**src/rtl/mem_wb_lsu.sv**
```systemverilog
`default_nettype none
// ============================================================================
// mem_wb_lsu : memory stage (word LSU over a req/ack port) + MEM/WB register
// Rev 1.0
// ============================================================================
module mem_wb_lsu #(
    parameter int XLEN    = 32,
    parameter int RD_BITS = 5
) (
    input  logic                clk,
    input  logic                rst,
    input  logic                flush,
    input  logic                RegWriteM,
    input  logic                MemWriteM,
    input  logic                ResultSrcM,
    input  logic                FPRegWriteM,
    input  logic                FPResultSrcM,
    input  logic [RD_BITS-1:0]  RD_M,
    input  logic [RD_BITS-1:0]  FP_RD_M,
    input  logic [XLEN-1:0]     PCPlus4M,
    input  logic [XLEN-1:0]     ALU_ResultM,
    input  logic [XLEN-1:0]     WriteDataM,
    input  logic [XLEN-1:0]     FP_ALU_ResultM,
    output logic                dmem_req,
    output logic                dmem_we,
    output logic [XLEN-1:0]     dmem_addr,
    output logic [XLEN-1:0]     dmem_wdata,
    input  logic                dmem_ack,
    input  logic [XLEN-1:0]     dmem_rdata,
    output logic                mem_stall,
    output logic                misalign_exc,
    output logic                RegWriteW,
    output logic                FPRegWriteW,
    output logic [RD_BITS-1:0]  RD_W,
    output logic [RD_BITS-1:0]  FP_RD_W,
    output logic [XLEN-1:0]     ResultW,
    output logic [XLEN-1:0]     FPResultW,
    output logic [XLEN-1:0]     PCPlus4W
);

    typedef enum logic [1:0] {
        IDLE = 2'd0,
        BUSY = 2'd1,
        DONE = 2'd2
    } state_t;

    state_t            state;
    state_t            state_nxt;
    logic              memop;
    logic              misal;
    logic              launch;
    logic              req_q;
    logic              we_q;
    logic [XLEN-1:0]   addr_q;
    logic [XLEN-1:0]   wdata_q;
    logic [XLEN-1:0]   load_q;

    always_comb begin
        memop     = MemWriteM | ResultSrcM | FPResultSrcM;
        misal     = memop & (ALU_ResultM[1:0] != 2'b00);
        launch    = (state == IDLE) & memop & ~misal;
        // Gated by reset so the upstream freeze releases the instant reset hits.
        mem_stall = rst & (launch | (state == BUSY));
        state_nxt = state;
        case (state)
            IDLE:    if (launch)   state_nxt = BUSY;
            BUSY:    if (dmem_ack) state_nxt = DONE;
            DONE:    state_nxt = IDLE;
            default: state_nxt = IDLE;
        endcase
    end

    always_ff @(posedge clk or negedge rst) begin
        if (!rst) begin
            state <= IDLE;
        end else begin
            state <= state_nxt;
        end
    end

    // Bus request register: launched from IDLE only, held until the ack.
    always_ff @(posedge clk or negedge rst) begin
        if (!rst) begin
            req_q   <= 1'b0;
            we_q    <= 1'b0;
            addr_q  <= '0;
            wdata_q <= '0;
            load_q  <= '0;
        end else if (launch) begin
            req_q   <= 1'b1;
            we_q    <= MemWriteM;
            addr_q  <= ALU_ResultM;
            wdata_q <= WriteDataM;
        end else if ((state == BUSY) && dmem_ack) begin
            req_q   <= 1'b0;
            we_q    <= 1'b0;
            load_q  <= dmem_rdata;
        end
    end

    assign dmem_req   = req_q;
    assign dmem_we    = we_q;
    assign dmem_addr  = addr_q;
    assign dmem_wdata = wdata_q;

    // MEM/WB register: flush beats stall beats misalignment beats capture.
    always_ff @(posedge clk or negedge rst) begin
        if (!rst) begin
            RegWriteW    <= 1'b0;
            FPRegWriteW  <= 1'b0;
            RD_W         <= '0;
            FP_RD_W      <= '0;
            ResultW      <= '0;
            FPResultW    <= '0;
            PCPlus4W     <= '0;
            misalign_exc <= 1'b0;
        end else if (flush || mem_stall || misal) begin
            RegWriteW    <= 1'b0;
            FPRegWriteW  <= 1'b0;
            RD_W         <= '0;
            FP_RD_W      <= '0;
            ResultW      <= '0;
            FPResultW    <= '0;
            PCPlus4W     <= '0;
            misalign_exc <= ~flush & ~mem_stall & misal;
        end else begin
            RegWriteW    <= RegWriteM;
            FPRegWriteW  <= FPRegWriteM;
            RD_W         <= RD_M;
            FP_RD_W      <= FP_RD_M;
            ResultW      <= ResultSrcM ? load_q : ALU_ResultM;
            FPResultW    <= FPResultSrcM ? load_q : FP_ALU_ResultM;
            PCPlus4W     <= PCPlus4M;
            misalign_exc <= 1'b0;
        end
    end

endmodule
`default_nettype wire

```
**config.mk**
```make
export PLATFORM = asap7
export DESIGN_NAME = mem_wb_lsu
export DESIGN_NICKNAME = d
export VERILOG_FILES = /design/src/rtl/mem_wb_lsu.sv
export SDC_FILE = /design/constraint.sdc
export NUM_CORES = 1
export LEC_CHECK = 0
export BUFFER_PORTS_ARGS = -buffer_cell BUFx4_ASAP7_75t_R
export CAP_MARGIN = 20
export CORE_UTILIZATION = 52
export CORNER = BC
export DETAILED_ROUTE_END_ITERATION = 6
export PLACE_DENSITY = 0.82
export SETUP_SLACK_MARGIN = 2.0
export SYNTH_ARGS = -nofsm -noshare
export SYNTH_HDL_FRONTEND = slang
export SYNTH_SLANG_ARGS = --single-unit
```
**constraint.sdc**
```tcl
# times in ps, capacitances in fF
create_clock -name clk -period 240 [get_ports clk]
set_clock_uncertainty 5 [all_clocks]
set_input_delay 12 -clock clk [delete_from_list [all_inputs] [get_ports clk]]
set_output_delay 12 -clock clk [all_outputs]
set_load 1 [all_outputs]
```
; Yosys cells after proc, flatten, opt, wreduce, memory -nomap -nowiden
; Cells that the tools add are included.
[totals]
ramBits = 0
ff_bits = 209
wordCells = 54
out_inout_bits = 176
in_bits = 179
n_memories = 0
romBits = 0
latch_bits = 0
[classes]
n_shift = 0
magnitude_cmp = 0
n_eq_ne = 3
n_mul = 0
n_mux = 16
bitwise = 13
n_reduce_logical = 8
n_addsub = 0
div_mod_pow = 0
[ops]
columns = operator, count
row1 = 2-to-1 mux 32 bit, 5
row2 = 2-to-1 mux 5 bit, 2
row3 = bitwise AND 1 bit, 6
row4 = 2-to-1 mux 1 bit, 6
row5 = 2-to-1 mux 2 bit, 2
row6 = "inequality test 2 bit, second input constant", 2
row7 = inverter 1 bit, 4
row8 = case mux 2 bit (2 select lines), 1
row9 = AND reduction 2 bit, 2
row10 = nonzero test 2 bit, 2
row11 = bitwise OR 1 bit, 3
row12 = "equality test 2 x 1 -> 1 bit, second input constant", 1
row13 = zero test 2 bit, 1
row14 = logical OR 1 bit, 2
row15 = logical AND 1 bit, 1

; Longest topological paths before layout
; Gate-level depths: netlist of run 1.
[depth]
depth_word = 11
ltp_mapped = 6

; Least setup slack after synthesis of run 1
; No wires, ideal clock.
[synth_path]
path_type = register -> register
startpoint = reg state[1]
endpoint = reg PCPlus4W[11]
path_buffers = 3
path_stages_with_launch = 7
path_slack_ps = 56.7
setup_time_ps = 14.6
period_less_slack_ps = 183.3
arrival_ps = 163.7
path_cell_list = DFFASRHQNx1 BUFx2 AND2x2 AOI221x1 BUFx3 BUFx3 AND2x2
[synth_via]
elab_chain_len = 8
word_cells_on_any_way = 9
classes_between = eq/ne (1) / mux (1) / bitwise (4) / reduce/logical (3)
[synth_lines]
columns = item, line
row1 = start: declaration, 47  ; state_t state;
row2 = start signal: assignment, 77  ; state <= state_nxt;
row3 = zero test 2 bit, 61  ; launch = (state == IDLE) & memop & ~misal;
row4 = bitwise AND 1 bit (2 in series), 61
row5 = bitwise OR 1 bit (*), 63  ; mem_stall = rst & (launch | (state == BUSY));
row6 = bitwise AND 1 bit (*), 63
row7 = logical OR 1 bit (*) (2 in series), 117  ; end else if (flush || mem_stall || misal) begin
row8 = 2-to-1 mux 32 bit (*), 117
row9 = end signal: assignment, 133  ; PCPlus4W <= PCPlus4M;
row10 = end: declaration, 38  ; output logic [XLEN-1:0] PCPlus4W
; Every way passes the cells marked *; elsewhere a longest branch is shown, timed or not.
; A chain may end at the register's enable or synchronous reset.

; Worst setup path in the final report of run 1
[layout_path]
startpoint = reg state[0]
endpoint = reg addr_q[12] (netlist: dmem_addr[12])
[layout_via]
elab_chain_len = 3
[layout_lines]
columns = item, line
row1 = zero test 2 bit, 61
row2 = bitwise AND 1 bit (2 in series), 61
row3 = end signal: assignment, 92  ; addr_q <= ALU_ResultM;
row4 = end: declaration, 54  ; logic [XLEN-1:0] addr_q;
; Every way passes these cells.

==> out/metrics.cfg, run 1 <==
[cts]
clockRootBuffer=BUFx4
cts_buffer_depth=3
cts_buffers=24
clock_latency_ps=73
cts.sinks=209
clk_pin_slew_ps=14
h-tree-depth=1
tritoncts=built

[power]
ir_drop_v=0.00867
power_frac_seq=0.328
pwr-share-comb=0.385
clockPowerShare=0.287
power.internal_uw=2770
cellPowerDensity_mw_per_mm2=16900
power.switching_uw=1260
p_sw_frac=0.313
p_leak_uw=0.130
finalPower_uw=4040

[setup_path]
crit_slowest_cell=DFFASRHQNx1
worstSetupEndpointType=flop
rrSetupSlack_ps=-7
worstPathRequired_ps=291
worst_path_dominant_cell_family=buffers and inverters
critPathMaxFanout=63
crit_top_cell=BUFx2
start_kind=flop
cp.arrival_ps=298
crit_buf_inv=4
worst_path_largest_cell_delay_ps=54
cp_cell_sequence=BUFx3 > AND2x2 > BUFx6f > AND4x1 > BUFx2 > AO21x1 > BUFx2
crit_type=flop to flop

[floorplanning]
rows=59
ios=355
die_width_um=18.1
coreArea_um2=255
dieArea_um2=327
die_h_um=18.1
initial_core_util=0.526

[layout]
final_cells=2316
postLayoutCoreUtil=0.936
final.fill_count=639
drive_above_1_share=0.624
fin_nets=2359
areaGrowthSynthToFinish_pct=77.9
diodes=0

[yosys]
syn_area_um2=134
syn_avg_cell_area_um2=0.145
synth_cell_type_count=21
synthFlopType=DFFASRHQNx1
async_flop_share=1.00
synth_cells=925
synth_seq_cells=209
ys_warn_count=1
seq_area_frac_synth=0.589

[routing]
drc=0
viasPerCell=6.66
avgRoutedWirePerCell_um=2.62
via_count=15400
drt-total-wl_um=6070
drtPass1Iterations=4
drt_iter0_drc=549
ant_nets=0

[min_path]
hold_class=primary input to flop

[status]
violations=hold timing, setup timing
status=complete, but fails checks

[global_route]
grt_start_max_net_pins=129
grt_pass1_vias=12100
grt_pass1_wl_um=6520
grt_use_total=0.159
gr-total-overflow=0

[placement]
io_buffers=354
finalWeightedCongestion=0.569
hpwl_um=2490
dp.cells=1561

[timing]
timing.final.crit_period_ps=247
fin_crit_sh=1.03
fmax_mhz=4040
holdWs_ps=-6.00
slew-limit-headroom=0.224
timing.final.ws_setup_ps=-7.44
finalSetupViolCount=12
hold_viol=3
slew_viol_final=0
tightest_slew_ps=248
rsz0062_at_grt=false

[job]
maxCapViolCount=0

-- cell usage after synthesis, types with 2 or more instances --
| library cell | count | area (um^2) |
|---|---|---|
| OA211x2 | 4 | 0.467 |
| DFFASRHQNx1 | 209 | 79.2 |
| NOR2x1 | 2 | 0.175 |
| OR2x2 | 4 | 0.350 |
| INVx1 | 213 | 9.32 |
| AND2x2 | 169 | 14.8 |
| AND4x1 | 92 | 9.39 |
| BUFx2 | 59 | 4.30 |
| BUFx3 | 4 | 0.350 |
| NAND2x1 | 2 | 0.175 |
| AO21x1 | 93 | 8.14 |
| OR4x1 | 2 | 0.204 |
| OA21x2 | 62 | 6.33 |
| OR3x1 | 3 | 0.262 |
-- routing by layer --
layer	global-route usage	routed length [um]	vias up
M6	0	1	4
M4	0.0621	1060	354
M5	0.0507	390	4
M7	0	6	-
M1	-	-	5180
M3	0.360	3200	2114
M2	0.302	1400	7761
-- placed cells by master (no fill, tap or decap), types with 2 or more instances in the layout --
master / Yosys / routed
BUFx2: 59 / 720
BUFx4: 0 / 357
INVx1: 213 / 212
DFFASRHQNx1: 209 / 209
TIEHIx1: 1 / 209
AND2x2: 169 / 169
AO21x1: 93 / 93
AND4x1: 92 / 92
OA21x2: 62 / 62
BUFx8: 0 / 29
BUFx3: 4 / 11
BUFx6f: 0 / 8
OR2x2: 4 / 4
OA211x2: 4 / 4
OR3x1: 3 / 3
NOR2x1: 2 / 2
NAND2x1: 2 / 2
OR4x1: 2 / 2
-- cell type report --
type	count	area, um^2	share of cell area
tie cells	209	9.14	0.0382
well taps	118	3.44	0.0144
clock inverters	1	0.0875	0.000366
repair buffers	1084	90.2	0.377
multi-input cells	439	41.3	0.173
inverters	213	9.33	0.0390
clock buffers	43	6.34	0.0265
flip-flops and latches	209	79.2	0.331
-- what timing repair did --
item	CTS	global route
hold buffers	323	387
setup buffers	0	1
pin swaps	0	0
resized for setup	3	2
endpoints found under the setup margin	1	1
hold endpoints to repair	414	296
-- cell families after synthesis --
group	synth area share
AO/OA/AOI/OAI	0.116
AND/OR/NAND/NOR	0.190
flip-flops	0.589
other	0.000325
buffers and inverters	0.104
-- state kept, by name (all words and copies together) (netlist names), 2 cells and up --
name        cells
FPResultW      32
PCPlus4W       32
ResultW        32
dmem_addr      32
dmem_wdata     32
load_q         32
FP_RD_W         5
RD_W            5
state           2
-- final timing paths --
kind,startpoint,end,depth (start not counted)
min in group asynchronous,rst,dmem_addr[24],6
hold / removal,ALU_ResultM[8],ResultW[8],5
max in group asynchronous,rst,PCPlus4W[9],6
setup reg to reg,state[0],dmem_addr[12],7
hold reg to reg,dmem_req,dmem_req,1
setup / recovery,state[0],dmem_addr[12],7
-- worst min-delay path: cells and delay by family --
kind | cells | cell delay [ps]
simple gates | 1 | 14
compound gates | 1 | 16
buf+inv | 3 | 42
-- per-stage QoR --
| step | instance area (um^2) | TNS [ps] | setup WS, ps |
|---|---|---|---|
| floorplan | 144 | 0 | 56.7 |
| global placement | 181 | 0 | 57.5 |
| detailed placement | 181 | 0 | 53.1 |
| CTS | 211 | 0 | 4.30 |
| global route | 239 | 0 | 1.74 |
| finish | 239 | -38.2 | -7.44 |
-- power groups by stage --
stage | Clock (uW) | Sequential [uW] | Combinational (uW)
finish | 1160 | 1320 | 1560
global route | 1180 | 1330 | 1590
detailed placement | 0 | 1320 | 1060
CTS | 1120 | 1300 | 1240
global placement | 0 | 1320 | 1050
floorplan | 0 | 1310 | 620
No activity file was read; power rests on OpenSTA's default activity.
==> inputs of run 2 (changes only) <==
- ABC_AREA: unset -> 1
- CORE_UTILIZATION: 52 -> 53
- PLACE_DENSITY: 0.82 -> 0.83
==> run 2 against run 1 <==
Compared with the run above: the flow finishes with violations (hold timing); sequential cell count did not move; worst setup slack improved by 12 ps; wire length up 1.6%; sequential share of layout area is 1.2 points lower; via count increased by 1.7%; final area increased by 3.6%; cell count grew 0.47%; non-clock buffer count fell by 11; largest cell class unchanged; largest power group unchanged; die area rose by 4.7%.
==> out/metrics.cfg, run 2 <==
[global_route]
grt_use_total=0.150
grt_pass1_vias=12000
gr-total-overflow=0
grt_pass1_wl_um=6530
grt_start_max_net_pins=98

[yosys]
async_flop_share=1.00
yosys.area.top_type=DFFASRHQNx1
synth_cell_type_count=21
synthFlopType=DFFASRHQNx1
syn_avg_cell_area_um2=0.152
syn_area_um2=144
seq_area_frac_synth=0.549
synth_seq_cells=209
synth_cells=948
synth_top_cell_area_share=0.549
synth_commonest_cells=INVx1 (229), DFFASRHQNx1 (209), NOR3x1 (98), AO21x1 (95), NAND2x1 (67)
ys_warn_count=1
synth.most_common_cell=INVx1
synthTopCellsByArea=DFFASRHQNx1 (55%), NOR3x1 (11%), INVx1 (6.9%), AO21x1 (5.8%), OA21x2 (4.5%)

[placement]
dp.cells=1595
place_area_um2=191
finalWeightedCongestion=0.550
hpwl_um=2600
io_buffers=354

[timing]
fin_setup_tns_ps=0
holdWs_ps=-2.70
finalSetupViolCount=0
hold_viol=5
slew_viol_final=0
rsz0062_at_grt=false
timing.final.crit_period_ps=235
fin_crit_sh=0.980
fmax_mhz=4250
slew-limit-headroom=0.365
tightest_slew_ps=203

[layout]
fin_area_um2=248
final_common_cell=BUFx2
fin_nets=2369
drive_above_1_share=0.545
diodes=0
areaGrowthSynthToFinish_pct=71.7
layout_common_cells=BUFx2 (696), BUFx4 (357), INVx1 (227)
final_cells=2327
final.fill_count=672

[floorplanning]
die_h_um=18.5
initial_core_util=0.541
die_width_um=18.5
coreArea_um2=267
ios=355
rows=60
dieArea_um2=342

[power]
power.internal_uw=2910
pwr-share-comb=0.379
cellPowerDensity_mw_per_mm2=17500
finalPower_uw=4330
power.switching_uw=1420
power_frac_seq=0.335
ir_drop_v=0.00990
p_sw_frac=0.328
clockPowerShare=0.285
p_leak_uw=0.123

[cts]
cts_resized=0
cts_buffer_depth=3
cts.sinks=209
tritoncts=built
clk_pin_slew_ps=14
cts_buffers=24
clock_latency_ps=72
clockRootBuffer=BUFx4
h-tree-depth=1

[setup_path]
critPathMaxFanout=25
worstSetupEndpointType=flop
worstReg2RegStart=state[1]
worst_path_dominant_cell_family=buffers and inverters
cp.arrival_ps=287
critPathLaunch=state[1]
start_kind=flop
cp_cell_sequence=NAND2x1 > NOR2x1 > AOI21x1 > OAI21x1 > BUFx3 > BUFx6f > NOR3x1 > BUFx2
worstPathRequired_ps=292
rrSetupSlack_ps=5
crit_slowest_cell=DFFASRHQNx1
crit_type=flop to flop
worst_path_largest_cell_delay_ps=47
crit_buf_inv=3

[routing]
drt-total-wl_um=6160
via_count=15700
drtPass1Iterations=4
ant_nets=0
avgRoutedWirePerCell_um=2.65
drc=0
drt_iter0_drc=396
viasPerCell=6.73

[status]
violations=hold timing
status=complete, but fails checks

[job]
maxCapViolCount=0

[min_path]
hold_class=primary input to asynchronous set/reset pin

[run 2: final cells by class]
cell class                 count  area (um^2)  share of cell area
timing repair buffer        1073         89.7               0.362
sequential                   209         79.2               0.320
multi-input combinational    444         49.3               0.199
inverter                     229         10.0              0.0405
tie                          209         9.14              0.0369
clock buffer                  43         6.82              0.0275
tap                          120         3.50              0.0141
[run 2: worst paths after layout]
| path | to | cells past startpoint |
|---|---|---|
| min | ResultW[9] | 4 |
| max reg2reg | PCPlus4W[24] | 8 |
| min in group clk | load_q[6] | 6 |
| max in group asynchronous | dmem_addr[23] | 4 |
| max | PCPlus4W[24] | 8 |
| min reg2reg | dmem_addr[1] | 2 |
[run 2: timing repair]
action	CTS	global route
setup buffers	0	0
hold endpoints to repair	416	318
hold buffers	331	358
[run 2: metrics by stage]
stage / util / worst slack (ps)
CTS: 0.831 / 16.1
detailed placement: 0.715 / 33.7
floorplan: - / 57.5
global route: 0.929 / 6.24
global placement: 0.715 / 37.6
finish: 0.929 / 4.89
[run 2: cell families after synthesis]
kind of cell,after synthesis,share of synthesized area
buffers and inverters,294,0.110
other,1,0.000303
AND/OR/NAND/NOR,282,0.235
flip-flops,209,0.549
AO/OA/AOI/OAI,162,0.105
[run 2: per-layer routing]
metal | share of wire | vias to the layer above | global-route usage | wire [um]
M1 | - | 5164 | - | -
M2 | 0.24 | 8101 | 0.311 | 1500
M3 | 0.53 | 2027 | 0.310 | 3240
M4 | 0.15 | 376 | 0.0681 | 939
M5 | 0.077 | 2 | 0.0490 | 477
M6 | 0.00016 | 2 | 0 | 1
M7 | 0.00065 | - | 0 | 4
[run 2: power groups by stage]
stage | sequential [uW] | clock [uW] | combinational (uW)
final | 1450 | 1240 | 1640
after global routing | 1450 | 1260 | 1680
after CTS | 1420 | 1180 | 1360
after detailed placement | 1440 | 0 | 1150
after global placement | 1430 | 0 | 1140
after floorplan | 1400 | 0 | 722
[run 2: tightest hold or removal path, delay by kind of cell]
family	cells	cell delay, ps
buf+inv	4	84
==> inputs of run 3 (changes only) <==
- CORE_ASPECT_RATIO: unset -> 0.7
==> run 3 against run 2 <==
Compared with the run above: clock power about the same; wire length fell by 1.2%; critical path type unchanged; die area rose by 0.31%; final area grew 0.43%; power grew 0.13%; count of clock-buffer cells in the layout unchanged; cell count decreased by 0.21%; non-clock buffer count increased by 14; global-route usage about the same; the flow finishes with violations (setup timing).
==> out/metrics.cfg, run 3 (synthesized netlist as in run 2, its figures left out) <==
[status]
status=complete, but fails checks
violations=setup timing

[placement]
dp.cells=1574
hpwl_um=2620
finalWeightedCongestion=0.569
io_buffers=354

[power]
clockPowerShare=0.289
cellPowerDensity_mw_per_mm2=17400
power_frac_seq=0.331
power.internal_uw=2940
ir_drop_v=0.00753
p_leak_uw=0.124
power.switching_uw=1400
finalPower_uw=4340
pwr-share-comb=0.380
p_sw_frac=0.322

[floorplanning]
rows=50
die_h_um=15.8
ios=355
initial_core_util=0.544
die_width_um=21.7
dieArea_um2=343
coreArea_um2=265

[routing]
m2_length_um=1490
route.m4.wl_um=1090
drt_iter0_drc=499
m3_length_um=3120
drtPass1Iterations=4
viasPerCell=6.78
drt-total-wl_um=6090
avgRoutedWirePerCell_um=2.62
ant_nets=0
via_count=15700
drc=0

[global_route]
grt_start_max_net_pins=122
gr-total-overflow=0
grt_pass1_wl_um=6520
grt_pass1_vias=11900
grt_use_total=0.150

[timing]
hold_viol=0
fmax_mhz=4070
slew_viol_final=0
tightest_slew_ps=235
timing.final.crit_period_ps=245
fin_crit_sh=1.02
finalSetupViolCount=16
timing.final.ws_setup_ps=-5.46
slew-limit-headroom=0.267
holdWs_ps=1.67

[setup_path]
cp.arrival_ps=299
critPathMaxFanout=31
worstSetupEndpointType=flop
reg2reg_depth=7
start_kind=flop
worstPathRequired_ps=294
crit_type=flop to flop

[layout]
layout_common_cells=BUFx2 (709), BUFx4 (357), INVx1 (227)
postLayoutCoreUtil=0.938
diodes=0
final.fill_count=597
final_cells=2322
fin_nets=2383
drive_above_1_share=0.548
final_common_cell=BUFx2
areaGrowthSynthToFinish_pct=72.4

[cts]
clockRootBuffer=BUFx4
cts_resized=0
cts_hold_buf=324
cts_setup_buffers=0
cts_buffer_depth=3
cts_buffers=24
clock_latency_ps=72
h-tree-depth=1
tritoncts=built
clk_pin_slew_ps=15
cts.sinks=209

[min_path]
whs_path_depth=6
hold_class=primary input to flop

[job]
maxCapViolCount=0

-- run 3: final timing paths --
kind,from,to,slack (ps)
min in group asynchronous,rst,ResultW[13],3
max in group asynchronous,rst,FP_RD_W[3],86
hold reg to reg,dmem_addr[0],dmem_addr[0],44
setup / recovery,state[1],dmem_wdata[12],-5
hold / removal,ALU_ResultM[12],dmem_addr[12],2
setup reg to reg,state[1],dmem_wdata[12],-5
-- run 3: power by group through the flow --
stage	clock [uW]	sequential, uW	combinational (uW)
finish	1250	1440	1650
CTS	1210	1410	1360
global route	1280	1440	1690
global placement	0	1420	1140
detailed placement	0	1430	1150
floorplan	0	1400	722
-- run 3: area by class of cell --
cell class / instances / area [um^2] / share of cell area
Timing Repair Buffer: 1087 / 90.9 / 0.365
Sequential cell: 209 / 79.2 / 0.318
Multi-Input combinational cell: 444 / 49.3 / 0.198
Inverter: 229 / 10.0 / 0.0404
Tie cell: 209 / 9.14 / 0.0367
Clock buffer: 43 / 6.93 / 0.0278
Tap cell: 100 / 2.92 / 0.0117
Clock inverter: 1 / 0.350 / 0.00141
-- run 3: metrics by stage --
| stage | worst slack (ps) | setup TNS (ps) | instance area [um^2] |
|---|---|---|---|
| floorplan | 57.5 | 0 | 153 |
| global placement | 30.8 | 0 | 190 |
| detailed placement | 29.9 | 0 | 190 |
| CTS | 15.8 | 0 | 221 |
| global route | -4.94 | -39.4 | 249 |
| finish | -5.46 | -48.4 | 249 |
-- run 3: metal layers --
metal,global-route usage,up-vias,share of wire
M6,0,2,0.00033
M5,0.0429,4,0.062
M3,0.307,2101,0.51
M7,0.00219,-,0.00016
M2,0.320,8079,0.24
M4,0.0641,354,0.18
M1,-,5194,-
-- run 3: worst max-delay path, cell delays in order (launching register included) --
cell,delay [ps]
DFFASRHQNx1,48
NAND2x1,16
NOR2x1,16
BUFx3,31
NAND2x2,34
BUFx6f,24
AO21x1,23
BUFx2,14
